[src/rtl/fifo_pkg.sv]
// Shared definitions for both sides of the 8-entry dual-port byte FIFO.
// Contents:
//   FIFO_DEPTH / FIFO_DATA_W / FIFO_ADDR_W - default geometry
//   bin2gray / gray2bin                    - pointer code conversions
// The conversions work on 32-bit vectors so that any pointer width up to
// 32 bits can use them. Callers zero-extend the pointer on the way in and
// truncate the result on the way out.
package fifo_pkg;

    localparam int FIFO_DEPTH  = 8;
    localparam int FIFO_DATA_W = 8;
    localparam int FIFO_ADDR_W = $clog2(FIFO_DEPTH);

    function automatic logic [31:0] bin2gray(input logic [31:0] b);
        return b ^ (b >> 1);
    endfunction

    // Each binary bit is the XOR of every Gray bit at or above it.
    // Zero upper bits leave the low bits unaffected.
    function automatic logic [31:0] gray2bin(input logic [31:0] g);
        logic [31:0] b;
        b[31] = g[31];
        for (int i = 30; i >= 0; i--) begin
            b[i] = b[i+1] ^ g[i];
        end
        return b;
    endfunction

endpackage

[src/rtl/fifo_out_buf.sv]
// Two-entry output buffer that absorbs the one-cycle memory read latency.
// Ports:
//   clk, rst_n  - clock, asynchronous active-low reset
//   push        - write data_in at the tail (one cycle after a memory read)
//   data_in     - memory read data
//   buf_cnt     - number of held entries (0..2)
//   m_valid_o   - registered stream valid (buffer not empty)
//   m_data_o    - registered stream data (buffer head)
//   m_ready_i   - downstream ready
// The controller guarantees that push never happens while two entries are
// held without a simultaneous pop.
module fifo_out_buf #(
    parameter int DATA_W = 8
) (
    input  logic              clk,
    input  logic              rst_n,
    input  logic              push,
    input  logic [DATA_W-1:0] data_in,
    output logic [1:0]        buf_cnt,
    output logic              m_valid_o,
    output logic [DATA_W-1:0] m_data_o,
    input  logic              m_ready_i
);

    logic [DATA_W-1:0] entry_reg [2];
    logic              rd_idx_reg, wr_idx_reg;
    logic [1:0]        cnt_reg, cnt_next;
    logic              rd_idx_next;
    logic              pop;
    logic [DATA_W-1:0] head_next;

    assign pop     = m_valid_o & m_ready_i;
    assign buf_cnt = cnt_reg;

    always_comb begin
        cnt_next    = cnt_reg + {1'b0, push} - {1'b0, pop};
        rd_idx_next = rd_idx_reg ^ pop;
        // The entry that becomes the head may be the one being written in
        // this same cycle, so bypass the incoming data in that case.
        if (push && (wr_idx_reg == rd_idx_next)) begin
            head_next = data_in;
        end else begin
            head_next = entry_reg[rd_idx_next];
        end
        // Keep the last value on the bus once the buffer runs dry.
        if (cnt_next == 2'd0) begin
            head_next = m_data_o;
        end
    end

    always_ff @(posedge clk) begin
        if (push) begin
            entry_reg[wr_idx_reg] <= data_in;
        end
    end

    always_ff @(posedge clk or negedge rst_n) begin
        if (!rst_n) begin
            rd_idx_reg <= 1'b0;
            wr_idx_reg <= 1'b0;
            cnt_reg    <= 2'd0;
            m_valid_o  <= 1'b0;
            m_data_o   <= '0;
        end else begin
            rd_idx_reg <= rd_idx_next;
            wr_idx_reg <= wr_idx_reg ^ push;
            cnt_reg    <= cnt_next;
            m_valid_o  <= (cnt_next != 2'd0);
            m_data_o   <= head_next;
        end
    end

endmodule

[src/rtl/fifo_rd_ctrl.sv]
// Read-side controller of the dual-port byte FIFO.
// Compares the local binary read pointer against the synchronised Gray write
// pointer, issues memory reads, and streams the data out through a 2-entry
// buffer at up to one byte per cycle.
// Ports:
//   clk, rst_n      - read clock, asynchronous active-low reset
//   wr_ptr_gray_i   - synchronised Gray write pointer (ADDR_W+1 bits)
//   mem_rd_en_o     - memory read strobe
//   mem_rd_addr_o   - memory read address (low bits of the read pointer)
//   mem_data_i      - memory read data, valid the cycle after the strobe
//   rd_ptr_gray_o   - registered Gray read pointer for the write domain
//   m_valid_o / m_data_o / m_ready_i - output stream
//   empty_o         - no unread entries
//   level_o         - unread memory entries
//   overflow_err_o  - sticky: level exceeded DEPTH
module fifo_rd_ctrl
    import fifo_pkg::*;
#(
    parameter int DEPTH  = FIFO_DEPTH,
    parameter int DATA_W = FIFO_DATA_W,
    parameter int ADDR_W = $clog2(DEPTH)
) (
    input  logic              clk,
    input  logic              rst_n,
    input  logic [ADDR_W:0]   wr_ptr_gray_i,
    output logic              mem_rd_en_o,
    output logic [ADDR_W-1:0] mem_rd_addr_o,
    input  logic [DATA_W-1:0] mem_data_i,
    output logic [ADDR_W:0]   rd_ptr_gray_o,
    output logic              m_valid_o,
    output logic [DATA_W-1:0] m_data_o,
    input  logic              m_ready_i,
    output logic              empty_o,
    output logic [ADDR_W:0]   level_o,
    output logic              overflow_err_o
);

    localparam int PTR_W = ADDR_W + 1;
    localparam logic [PTR_W-1:0] DEPTH_LIM = PTR_W'(DEPTH);

    logic [PTR_W-1:0] rd_bin_reg, rd_bin_next;
    logic [PTR_W-1:0] rd_gray_reg;
    logic [PTR_W-1:0] wr_bin;
    logic             inflight_reg;
    logic             overflow_reg;
    logic [1:0]       buf_cnt;
    logic [2:0]       occupancy;
    logic             over_now;
    logic             pop;
    logic             rd_en;

    assign wr_bin      = PTR_W'(gray2bin(32'(wr_ptr_gray_i)));
    assign level_o     = wr_bin - rd_bin_reg;
    assign empty_o     = (level_o == '0);
    assign over_now    = (level_o > DEPTH_LIM);
    assign pop         = m_valid_o & m_ready_i;
    assign rd_bin_next = rd_bin_reg + 1'b1;

    // Entries held or on their way (buffered plus in flight from memory)
    // must leave room for the new read after this cycle's pop.
    assign occupancy = {1'b0, buf_cnt} + {2'b00, inflight_reg};
    assign rd_en     = rst_n & ~empty_o & ~over_now
                     & (occupancy < (3'd2 + {2'b00, pop}));

    assign mem_rd_en_o    = rd_en;
    assign mem_rd_addr_o  = rd_bin_reg[ADDR_W-1:0];
    assign rd_ptr_gray_o  = rd_gray_reg;
    assign overflow_err_o = overflow_reg;

    always_ff @(posedge clk or negedge rst_n) begin
        if (!rst_n) begin
            rd_bin_reg   <= '0;
            rd_gray_reg  <= '0;
            inflight_reg <= 1'b0;
            overflow_reg <= 1'b0;
        end else begin
            if (rd_en) begin
                rd_bin_reg  <= rd_bin_next;
                rd_gray_reg <= PTR_W'(bin2gray(32'(rd_bin_next)));
            end
            // Cleared by reset, so a read returning after reset is dropped.
            inflight_reg <= rd_en;
            overflow_reg <= overflow_reg | over_now;
        end
    end

    fifo_out_buf #(
        .DATA_W (DATA_W)
    ) u_out_buf (
        .clk       (clk),
        .rst_n     (rst_n),
        .push      (inflight_reg),
        .data_in   (mem_data_i),
        .buf_cnt   (buf_cnt),
        .m_valid_o (m_valid_o),
        .m_data_o  (m_data_o),
        .m_ready_i (m_ready_i)
    );

endmodule

[config.mk]
export PLATFORM = ihp-sg13g2
export DESIGN_NAME = fifo_rd_ctrl
export DESIGN_NICKNAME = d
export VERILOG_FILES = /design/src/rtl/fifo_pkg.sv /design/src/rtl/fifo_out_buf.sv /design/src/rtl/fifo_rd_ctrl.sv
export SDC_FILE = /design/constraint.sdc
export NUM_CORES = 1
export LEC_CHECK = 0
export BUFFER_PORTS_ARGS = -buffer_cell sg13g2_buf_1
export CAP_MARGIN = 20
export CORE_MARGIN = 18
export CORE_UTILIZATION = 56
export CTS_CLUSTER_SIZE = 5
export DETAILED_ROUTE_END_ITERATION = 16
export HOLD_SLACK_MARGIN = 0.12
export PLACE_DENSITY = 0.94
export REMOVE_ABC_BUFFERS = 1
export SLEW_MARGIN = 30
export SYNTH_ARGS = -nofsm -noshare
export SYNTH_HDL_FRONTEND = slang
export SYNTH_HIERARCHICAL = 1
export SYNTH_SLANG_ARGS = --single-unit
[constraint.sdc]
create_clock -name clk -period 1.85 [get_ports clk]
set_input_delay 0.0925 -clock clk [delete_from_list [all_inputs] [get_ports clk]]
set_output_delay 0.0925 -clock clk [all_outputs]
set_load 0.01 [all_outputs]
After elaboration in Yosys (flattened, before gate mapping)
Memories as Yosys holds them, arrays and structs flattened. A register that Yosys moved wholly into a read port is not among the register bits.
Cells that the tools add are included.
- bitwise operators: 13
- reduce and logical (&&, ||, !) cells: 5
- $lt $le $gt $ge: 2
- add/sub/neg operators: 6
- multiplexer cells: 2
- operators with widths (operator ; number):
    XOR 1 bit ; 5
    adder 4 x 1 -> 4 bit (second input constant) ; 1
    AND 1 bit ; 4
    > comparator 4 bit (second input constant) ; 1
    zero test 4 bit ; 1
    subtractor 4 bit ; 1
    XOR 4 x 3 -> 4 bit ; 1
    adder 2 x 1 -> 3 bit ; 1
    adder 2 x 1 -> 3 bit (first input constant) ; 1
    less-than comparator 3 bit ; 1
    adder 2 x 1 -> 2 bit ; 1
    zero test 1 bit ; 2
    zero test 2 bit ; 1
    2-to-1 mux 1 bit ; 2
    inverter 1 bit ; 2
    nonzero test 2 bit ; 1
    subtractor 2 x 1 -> 2 bit ; 1
    bitwise OR 1 bit ; 1
- register bits: 15
- output and inout port bits: 23
- RAM bits: 16
- memories: 1
- word-level logic and storage cells: 37
- memories (name ; depth ; width ; read ports ; clocked after memory_dff ; write ports ; RTL line ; text):
    u_out_buf.entry_reg ; 2 ; 8 ; 1 ; 1 ; 1 ; fifo_out_buf.sv:25 ; logic [DATA_W-1:0] entry_reg [2];

Logic depth before layout (Yosys ltp)
Gate-level depths: netlist of the first run.
- word-level depth: 9
- mapped depth: 8
- gate-level depth less buffers: 7

Cells and area by module
Netlist of the first run, hierarchy kept.
- modules (own cells, without submodules) (module ; area each (um2) ; times used ; cells an instance ; sequential area each (um2)):
    fifo_out_buf ; 2442.2 ; 1 ; 94 ; 1420.7
    fifo_rd_ctrl ; 1141.1 ; 1 ; 69 ; 440.9

Worst setup path before layout of the first run
OpenSTA, ideal clock, no wires.
- kind: register to register
- start point: register rd_bin_reg[0]
- end point: register rd_gray_reg[0] (netlist: rd_ptr_gray_o[0])
- path buffers: 1
- arrival: 1271 ps
- library setup time: 118 ps
- slack: 460 ps
- cell stages (with the launch flop): 9
- cells stage by stage: dfrbpq_1 buf_4 nand2b_1 a22oi_1 mux2_1 mux2_1 xnor2_1 nand2_2 mux2_1
- longest elaborated chain between the ends: 6
- elaborated cells on any way between the ends: 10
- those cells by class: add/sub (2); order compare (1); bitwise (6); reduce/logical (1)
- RTL lines (element ; RTL line ; text):
    from (decl) ; fifo_rd_ctrl.sv:41 ; logic [PTR_W-1:0] rd_bin_reg, rd_bin_next;
    from (signal assigned) ; fifo_rd_ctrl.sv:78 ; rd_bin_reg <= rd_bin_next;
    parallel branches: the longest is 6 deep, another holds subtractor 4 bit ; n/a ;
    to (signal assigned) ; fifo_rd_ctrl.sv:79 ; rd_gray_reg <= PTR_W'(bin2gray(32'(rd_bin_next)));
    to (decl) ; fifo_rd_ctrl.sv:42 ; logic [PTR_W-1:0] rd_gray_reg;
Parallel ways; which one is timed is not known.
A chain may end at the register's enable or synchronous reset.

Worst setup path in the final report of the first run
- start point: register rd_bin_reg[1]
- end point: output mem_rd_en_o
- longest elaborated chain between the ends: 6
- elaborated cells on any way between the ends: 8
- those cells by class: add/sub (1); order compare (1); bitwise (5); reduce/logical (1)
- RTL lines (element ; RTL line ; text):
    subtractor 4 bit (*) ; fifo_rd_ctrl.sv:53 ; assign level_o = wr_bin - rd_bin_reg;
    parallel branches: the longest is 3 deep, another holds > comparator 4 bit ; n/a ;
    AND 1 bit (*) ; fifo_rd_ctrl.sv:62 ; assign rd_en = rst_n & ~empty_o & ~over_now
    AND 1 bit (*) ; fifo_rd_ctrl.sv:63 ; & (occupancy < (3'd2 + {2'b00, pop}));
    to (decl) ; fifo_rd_ctrl.sv:26 ; output logic mem_rd_en_o,
Every way passes the cells marked *.

==> impl_metrics.ini, run 1 <==
[detailed_routing]
dr_total_vias = 1335
drtAntennaViolNets = 0
drc_errors = 0
wl_metal2_um = 3020
firstDrtPassIters = 4
post_drt_via_cell_ratio = 5.66
wl_per_cell_um = 23.7
wl_metal4_um = 33
dr_wl_metal3_um = 2530
routed_wl_um = 5590
drtIter0Drc = 61

[timing]
slew_violations = 0
tightestPinTransition_ns = 0.524
layout_min_cycle_time_ns = 1.70
tns_ns = 0
fin_crit_sh = 0.920
rsz0062_at_grt = no
setup_viol = 0
finClkSkew_ns = 0.00734
relSlewSlack = 0.791
drv_fanout = 0
hold_violations = 0
fmax_ghz = 0.587

[synthesis]
syn-cell-area_um2 = 3580
syn_avg_cell_area_um2 = 22.0
yosysTopAreaCellShare = 0.520
yosysTopAreaCell = dfrbpq_1
ys_seq_area_frac = 0.520
synthDistinctLibCells = 22
synthCells = 163
synth_warnings = 4
synth.area.top_cells = dfrbpq_1, mux2_1, xnor2_1, xor2_1, buf_8
synth-seq-cells = 38

[die]
coreArea_um2 = 6020
die_area_um2 = 13500
io_pins = 38
initial_utilization = 0.595
die_h_um = 116
die_x_um = 116
rows = 20
tap_cells = 0

[grt]
grt_start_max_net_pins = 9
grt_usage = 0.0617
grt_pass1_vias = 1453
grt_pass1_wl_um = 9060
overflow = 0
antenna_found_initial = 0

[clocking]
cts_made_buffers = 9
cts.sinks = 38
clock_path_buffers = 2
cts.clk_slew.worst_paths_ns = 0.04
htreeDepth = 3
clock_tree.root_cell = buf_4
cts_resized = 0
cts_setup_buffers = 0
insertion_delay_ns = 0.22
cts_tree = done

[placement]
dp_hpwl_um = 4240
io_buffers = 37
dp.cells = 217
routabilityCongestion = 0.494

[job]
maxCapViolCount = 0

[power_and_ir_drop]
power_density_nw_per_um2 = 856
combPwrFrac = 0.381
switching_power_w = 0.000939
seqPwrFrac = 0.518
power_frac_clock = 0.102
swShare = 0.262
p_leak_nw = 145
power.internal_w = 0.00265
vdd_drop_max_mv = 4.96

[finish]
layout_commonest_cell = mux2_1
multiInputGateArea_um2 = 1580
area_growth_pct = 17.0
diodes = 0
mostFrequentLayoutCells = mux2_1, buf_1, dfrbpq_1
fillers = 258
final_cells = 236
layout-drive-gt1-share = 0.0551
largest_reg_flops = 16
register_area_um2 = 1860
layout.nets = 251

[critical_path]
arrival_ns = 1.61
r2r_cells = 7
worstPathMaxFanout = 8
critPathKind = flip-flop to primary output
critPathLaunchType = flip-flop
crit_required_ns = 1.76
critPathCaptureType = primary output

[min_path]
hp-class = primary input to asynchronous set/reset pin

[status]
status = complete, no violations
==> power by group through the flow <==
stage                     clock network (W)  logic (W)  registers (W)
after floorplan                           0   0.000988        0.00188
after global placement                    0    0.00133        0.00186
after detailed placement                  0    0.00137        0.00187
after CTS                          0.000368    0.00139        0.00186
after global routing               0.000403    0.00151        0.00189
final                              0.000364    0.00137        0.00186
==> layout make-up <==
| type | instances | share of cell area |
|---|---|---|
| sequential | 38 | 0.444 |
| multi-input combinational | 112 | 0.378 |
| timing repair buffer | 53 | 0.109 |
| clock buffer | 9 | 0.0312 |
| tie | 16 | 0.0277 |
| inverter | 6 | 0.00779 |
| clock inverter | 2 | 0.00260 |
==> synthesized netlist by cell type <==
| library cell | count |
|---|---|
| mux2_1 | 49 |
| dfrbpq_1 | 38 |
| xnor2_1 | 17 |
| inv_1 | 6 |
| nor2_1 | 6 |
| nor2b_1 | 5 |
| o21ai_1 | 5 |
| xor2_1 | 5 |
| and2_1 | 4 |
| nand3_1 | 4 |
| a21oi_1 | 3 |
| a22oi_1 | 3 |
| buf_4 | 3 |
| nand2_1 | 3 |
| nand2_2 | 3 |
| buf_8 | 2 |
| nand2b_1 | 2 |
| a21o_1 | 1 |
| buf_1 | 1 |
| nand4_1 | 1 |
| nor2b_2 | 1 |
| tiehi | 1 |
==> critical path, cell delays in order, from the launching register on <==
cell	delay, ns
dfrbpq_1	0.27
inv_1	0.15
a22oi_1	0.11
mux2_1	0.18
mux2_1	0.15
xnor2_1	0.18
nand2_2	0.16
inv_1	0.07
buf_1	0.11
==> timing repair <==
item | CTS | global route
hold buffers | 8 | 0
hold endpoints to repair | 16 | 0
setup endpoints to repair | 0 | 0
==> logic make-up after synthesis <==
group	share of synthesized area
simple gates	0.0719
compound gates	0.0329
mux	0.248
flops	0.520
xor+xnor	0.0891
other cells	0.00203
buf+inv	0.0365
==> final timing paths <==
check / start / to / slack [ns]
min in group clk: m_ready_i / u_out_buf/buf_cnt[0] / 0.14
max: rd_bin_reg[1] / mem_rd_en_o / 0.15
min: rst_n / u_out_buf/m_data_o[3] / 0.13
min reg2reg: overflow_err_o / overflow_err_o / 0.29
max reg2reg: rd_bin_reg[1] / rd_ptr_gray_o[1] / 0.36
max in group asynchronous: rst_n / u_out_buf/m_data_o[2] / 1.22
==> routing by layer <==
metal / up-vias / track usage / part of all wire
Metal1: 721 / - / -
Metal2: 604 / 0.155 / 0.54
Metal3: 10 / 0.0992 / 0.45
Metal4: 0 / 0 / 0.0059
Metal5: - / 0 / 0
==> metrics by stage <==
stage | util | total power [W] | setup slack, ns | hold slack [ns] | instance area, um2
floorplan | - | 0.00287 | 0.456 | 0.190 | 3590
global placement | 0.651 | 0.00319 | 0.376 | 0.273 | 3920
detailed placement | 0.651 | 0.00324 | 0.311 | 0.288 | 3920
CTS | 0.696 | 0.00362 | 0.154 | 0.127 | 4190
global route | 0.696 | 0.00380 | 0.00734 | 0.129 | 4190
finish | 0.696 | 0.00359 | 0.148 | 0.130 | 4190
Power figures use the tool's default switching activity.
==> run 2, diff against run 1 <==
==> constraint.sdc (replaced) <==
create_clock -name clk -period 1.85 [get_ports clk]
set_input_delay 0.0925 -clock clk [delete_from_list [all_inputs] [get_ports clk]]
set_output_delay 0.0925 -clock clk [all_outputs]
set_load 0.005 [all_outputs]
==> run 2 against run 1 <==
Combinational power decreased by 4%. Worst setup slack gained 0.033 ns. Wire length is 2.2% higher. Maximum frequency is 2.0% higher. Worst hold slack gained 0.025 ns. Clock power barely moved. Non-clock buffer count is 1 higher. First-iteration DRC count is 38% higher. Die area is the same. Critical endpoint unchanged.
==> impl_metrics.ini, run 2 (synthesis results as in run 1) <==
[placement]
dp_hpwl_um = 4440
routabilityCongestion = 0.492
place_area_um2 = 3920
io_buffers = 37

[status]
status = complete, no violations

[power_and_ir_drop]
switching_power_w = 0.000895
power.internal_w = 0.00265
design_power_total_w = 0.00354
power_frac_clock = 0.102
power_density_nw_per_um2 = 842
vdd_drop_max_mv = 6.50
seqPwrFrac = 0.526
p_leak_nw = 143
swShare = 0.252
combPwrFrac = 0.372

[timing]
hold_violations = 0
hold_ws_ns = 0.155
drv_fanout = 0
tightestPinTransition_ns = 0.490
setup_viol = 0
relSlewSlack = 0.805
finClkSkew_ns = 0.00433
rsz0062_at_grt = no
fmax_ghz = 0.599
tns_ns = 0
layout_min_cycle_time_ns = 1.67
fin_crit_sh = 0.903
slew_violations = 0

[die]
io_pins = 38
coreArea_um2 = 6020
die_h_um = 116
initial_utilization = 0.595
die_area_um2 = 13500
tap_cells = 0
rows = 20
die_x_um = 116

[min_path]
hp-class = primary input to flip-flop
holdPathEnd = u_out_buf/buf_cnt[0]
hold_start = m_ready_i
min_path_cells = 3

[critical_path]
critPathMaxStageDelay_ns = 0.27
critPathCaptureType = primary output
r2r_start = rd_bin_reg[1]
worstPathMaxFanout = 8
critPathKind = flip-flop to primary output
crit_required_ns = 1.76
reg2reg_slack_ns = 0.36
cp_slowest_cell = dfrbpq_1
cp_num_buf_inv = 3
cp_top_family = multiplexers
critPathLaunchType = flip-flop
timing.rr.end = rd_ptr_gray_o[0]
r2r_cells = 7
arrival_ns = 1.58
path_cells = inv_1 -> a22oi_1 -> mux2_1 -> mux2_1 -> xnor2_1 -> nand2_2 -> inv_1 -> buf_1

[job]
maxCapViolCount = 0

[finish]
layout.nets = 252
fillers = 264
fin_util = 0.699
register_area_um2 = 1860
area_growth_pct = 17.5
diodes = 0
layout-drive-gt1-share = 0.0549
layout_commonest_cell = mux2_1
largest_reg_flops = 16
multiInputGateArea_um2 = 1580
fin_area_um2 = 4210
mostFrequentLayoutCells = mux2_1, buf_1, dfrbpq_1

[detailed_routing]
firstDrtPassIters = 4
wl_per_cell_um = 24.1
post_drt_via_cell_ratio = 5.61
routed_wl_um = 5710
dr_total_vias = 1330
drc_errors = 0
drtIter0Drc = 84
drtAntennaViolNets = 0

[clocking]
insertion_delay_ns = 0.22
htreeDepth = 3
cts_made_buffers = 9
clock_tree.root_cell = buf_4
cts.clk_slew.worst_paths_ns = 0.04
clock_path_buffers = 2
cts_tree = done
cts.sinks = 38

[grt]
grt_pass1_vias = 1427
grt_usage = 0.0623
overflow = 0
antenna_found_initial = 0
grt_start_max_net_pins = 9
grt_pass1_wl_um = 9240
-- run 2: changes by cell type in the layout (fill, tap and decap cells not counted) --
| cell | previous run | this run |
|---|---|---|
| dlygate4sd3_1 | 8 | 9 |
-- run 2: power groups by stage --
| stage | Clock, W | Sequential (W) | Combinational, W |
|---|---|---|---|
| after CTS | 0.000370 | 0.00187 | 0.00133 |
| after global routing | 0.000407 | 0.00190 | 0.00145 |
| final | 0.000361 | 0.00187 | 0.00132 |
| after detailed placement | 0 | 0.00188 | 0.00132 |
| after floorplan | 0 | 0.00185 | 0.000971 |
| after global placement | 0 | 0.00187 | 0.00127 |
-- run 2: area by class of cell --
cell class	count	share of cell area
Sequential cell	38	0.442
Multi-Input combinational cell	112	0.376
Timing Repair Buffer	54	0.112
Clock buffer	9	0.0310
Tie cell	16	0.0276
Inverter	6	0.00776
Clock inverter	2	0.00259
-- run 2: worst max-delay path by stage --
stage                     slack (ns)  depth (start not counted)                to              from
after floorplan                 0.48                          7  rd_ptr_gray_o[0]     rd_bin_reg[0]
after global placement          0.38                          8  rd_ptr_gray_o[1]  wr_ptr_gray_i[3]
after detailed placement        0.31                          8  rd_ptr_gray_o[3]  wr_ptr_gray_i[3]
after CTS                       0.17                          8       mem_rd_en_o     rd_bin_reg[1]
after global routing            0.03                          8       mem_rd_en_o     rd_bin_reg[1]
final                           0.18                          8       mem_rd_en_o     rd_bin_reg[1]
-- run 2: per-stage QoR --
step	setup slack, ns	instances
finish	0.180	237
detailed placement	0.314	217
floorplan	0.477	172
CTS	0.173	237
global placement	0.375	217
global route	0.0263	237
-- run 2: worst reg2reg max path: cells and delay by family (launching register included) --
family / cells / stage delay (ns)
compound gates: 1 / 0.12
xor+xnor: 1 / 0.19
buf+inv: 1 / 0.16
flops: 1 / 0.27
mux: 3 / 0.49
simple gates: 1 / 0.15
-- run 2: what timing repair did --
action                                 CTS  global route
hold buffers                             9             0
setup endpoints to repair                0             0
setup buffers                            0             0
resized for setup                        0             0
endpoints found under the hold margin   17             0
-- run 2: metal layers --
metal | wire length (um) | up-vias | GRT usage
Metal1 | - | 721 | -
Metal3 | 2420 | 12 | 0.0929
Metal4 | 56 | 0 | 0
Metal5 | 0 | - | 0
Metal2 | 3240 | 597 | 0.166
==> run 3, diff against run 2 <==
CORE_UTILIZATION = 57   (was 56)
PLACE_DENSITY = 0.93   (was 0.94)
SYNTH_HIERARCHICAL = unset   (was 1)
==> run 3 against run 2 <==
Area after synthesis up 16%. Power up 14%. Non-clock buffer count up 14. Count of clock-buffer cells in the layout unchanged. Sequential power about the same. Worst setup slack worse by 0.0033 ns. Design area up 15%. Cell count up 43%. First-iteration DRC count up 71%. Register-to-register slack worse by 0.15 ns. Clock skew down 0.00078 ns. Sequential cell count unchanged. Critical endpoint unchanged.
==> impl_metrics.ini, run 3 <==
[status]
status = complete, no violations

[critical_path]
arrival_ns = 1.58
path_cells = buf_1 -> nand2b_1 -> o21ai_1 -> a221oi_1 -> nand4_1 -> xnor2_1 -> mux2_2 -> buf_1
crit_top_cell = buf_1
critPathCaptureType = primary output
cp_slowest_cell = mux2_2
crit_required_ns = 1.76
critPathKind = flip-flop to primary output
worstPathMaxFanout = 6
critPathLaunchType = flip-flop
critPathMaxStageDelay_ns = 0.24

[clocking]
cts_tree = done
cts.sinks = 38
cts_made_buffers = 9
clock_tree.root_cell = buf_4
htreeDepth = 3
cts.clk_slew.worst_paths_ns = 0.04
clock_path_buffers = 2
insertion_delay_ns = 0.22

[die]
tap_cells = 0
coreArea_um2 = 7070
die_area_um2 = 14700
die_h_um = 121
initial_utilization = 0.588
io_pins = 38
die_x_um = 121
rows = 22

[placement]
io_buffers = 37
dpl_worst_slack_ns = 0.231
routabilityCongestion = 0.486
dp_hpwl_um = 5690

[synthesis]
synth_common_cells = dfrbpq_1, o21ai_1, inv_1, mux2_1, nand2b_1
ys.flop_type = dfrbpq_1
synthDistinctLibCells = 31
syn-cell-area_um2 = 4150
synth.most_common_cell = dfrbpq_1
syn_avg_cell_area_um2 = 16.2
synth.area.top_cells = dfrbpq_1, mux2_1, o21ai_1, xnor2_1, nand2b_1
ys_seq_area_frac = 0.448
synth-seq-cells = 38
synthCells = 257
synth_warnings = 1
yosysTopAreaCellShare = 0.448
yosysTopAreaCell = dfrbpq_1

[job]
maxCapViolCount = 0

[timing]
layout_min_cycle_time_ns = 1.67
rsz0062_at_grt = no
slew_violations = 0
fin_crit_sh = 0.904
hold_violations = 0
finClkSkew_ns = 0.00355
tightestPinTransition_ns = 0.367
tns_ns = 0
fmax_ghz = 0.598
layout_setup_ws_ns = 0.177
setup_viol = 0
drv_fanout = 0
relSlewSlack = 0.854

[finish]
area_growth_pct = 16.2
layout-drive-gt1-share = 0.0503
register_area_um2 = 1860
multiInputGateArea_um2 = 2020
layout.nets = 353
largest_reg_flops = 16
diodes = 0
layout_commonest_cell = buf_1
mostFrequentLayoutCells = buf_1, dfrbpq_1, o21ai_1
fillers = 333

[grt]
grt_pass1_vias = 2063
grt_pass1_wl_um = 12100
grt_start_max_net_pins = 9
overflow = 0
antenna_found_initial = 0
grt_usage = 0.0738

[detailed_routing]
routed_wl_um = 7320
wl_metal4_um = 199
firstDrtPassIters = 4
drc_errors = 0
top_layer = Metal5
wl_per_cell_um = 21.7
post_drt_via_cell_ratio = 5.79
dr_total_vias = 1956
wl_metal2_um = 3930
dr_wl_metal3_um = 3200
drtAntennaViolNets = 0
drtIter0Drc = 144

[power_and_ir_drop]
design_power_total_w = 0.00406
power_density_nw_per_um2 = 840
p_leak_nw = 169
vdd_drop_max_mv = 6.71

[min_path]
hp-class = primary input to flip-flop
run 3: final timing paths:
| path | startpoint | cells after the start | end | slack, ns |
|---|---|---|---|---|
| hold / removal | m_ready_i | 4 | u_out_buf.buf_cnt[1] | 0.18 |
| max in group asynchronous | rst_n | 3 | u_out_buf.m_data_o[6] | 1.25 |
| setup reg to reg | rd_bin_reg[0] | 7 | rd_ptr_gray_o[1] | 0.21 |
| hold reg to reg | overflow_err_o | 1 | overflow_err_o | 0.29 |
| setup / recovery | rd_bin_reg[1] | 8 | mem_rd_en_o | 0.18 |
| min in group asynchronous | rst_n | 2 | rd_bin_reg[1] | 0.32 |
run 3: logic make-up (layout without fill, tap and decap cells):
group | count (synthesis) | after routing | share of synthesized area
AND/OR/NAND/NOR | 78 | 78 | 0.165
AO/OA/AOI/OAI | 64 | 64 | 0.155
flip-flops | 38 | 38 | 0.448
buffers and inverters | 35 | 101 | 0.0642
multiplexers | 24 | 24 | 0.107
XOR/XNOR | 17 | 17 | 0.0594
other | 1 | 16 | 0.00175
run 3: routing by layer:
metal   vias to the layer above  track usage
Metal5                        -            0
Metal4                        2     0.000326
Metal3                       39        0.111
Metal2                      869        0.194
Metal1                     1046            -
run 3: critical path, delay by kind of cell (launching register included):
family                    cells  cell delay [ns]
and+or+nand+nor               2             0.28
muxes                         1             0.24
DFF                           1             0.22
AOI/OAI and AO/OA             2             0.22
xor gates and xnor gates      1             0.21
buffers and inverters         2             0.20
run 3: area by class of cell:
cell class              instances  share of cell area
clock buffers                   9              0.0270
clock inverters                 2             0.00225
inverters                      22              0.0255
multi-input cells             183               0.418
flip-flops and latches         38               0.386
tie cells                      16              0.0240
repair buffers                 68               0.117
run 3: timing repair:
item | CTS | global route
resized for setup | 0 | 1
hold buffers | 8 | 0
hold endpoints to repair | 16 | 0
setup buffers | 0 | 3
setup endpoints to repair | 0 | 2
run 3: report_power, final:
part           total [W]  switching [W]  internal (W)
logic            0.00181       0.000889      0.000925
registers        0.00188       0.000189       0.00169
clock network   0.000362       0.000180      0.000181
total            0.00406        0.00126       0.00280
run 3: per-stage QoR:
step                      utilization  hold WS (ns)  area, um2  instances
final                           0.684         0.175       4830        338
after global routing            0.684         0.194       4830        338
after CTS                       0.680         0.170       4810        335
after detailed placement        0.642         0.281       4530        316
after global placement          0.642         0.275       4530        316
after floorplan                     -         0.190       4120        259
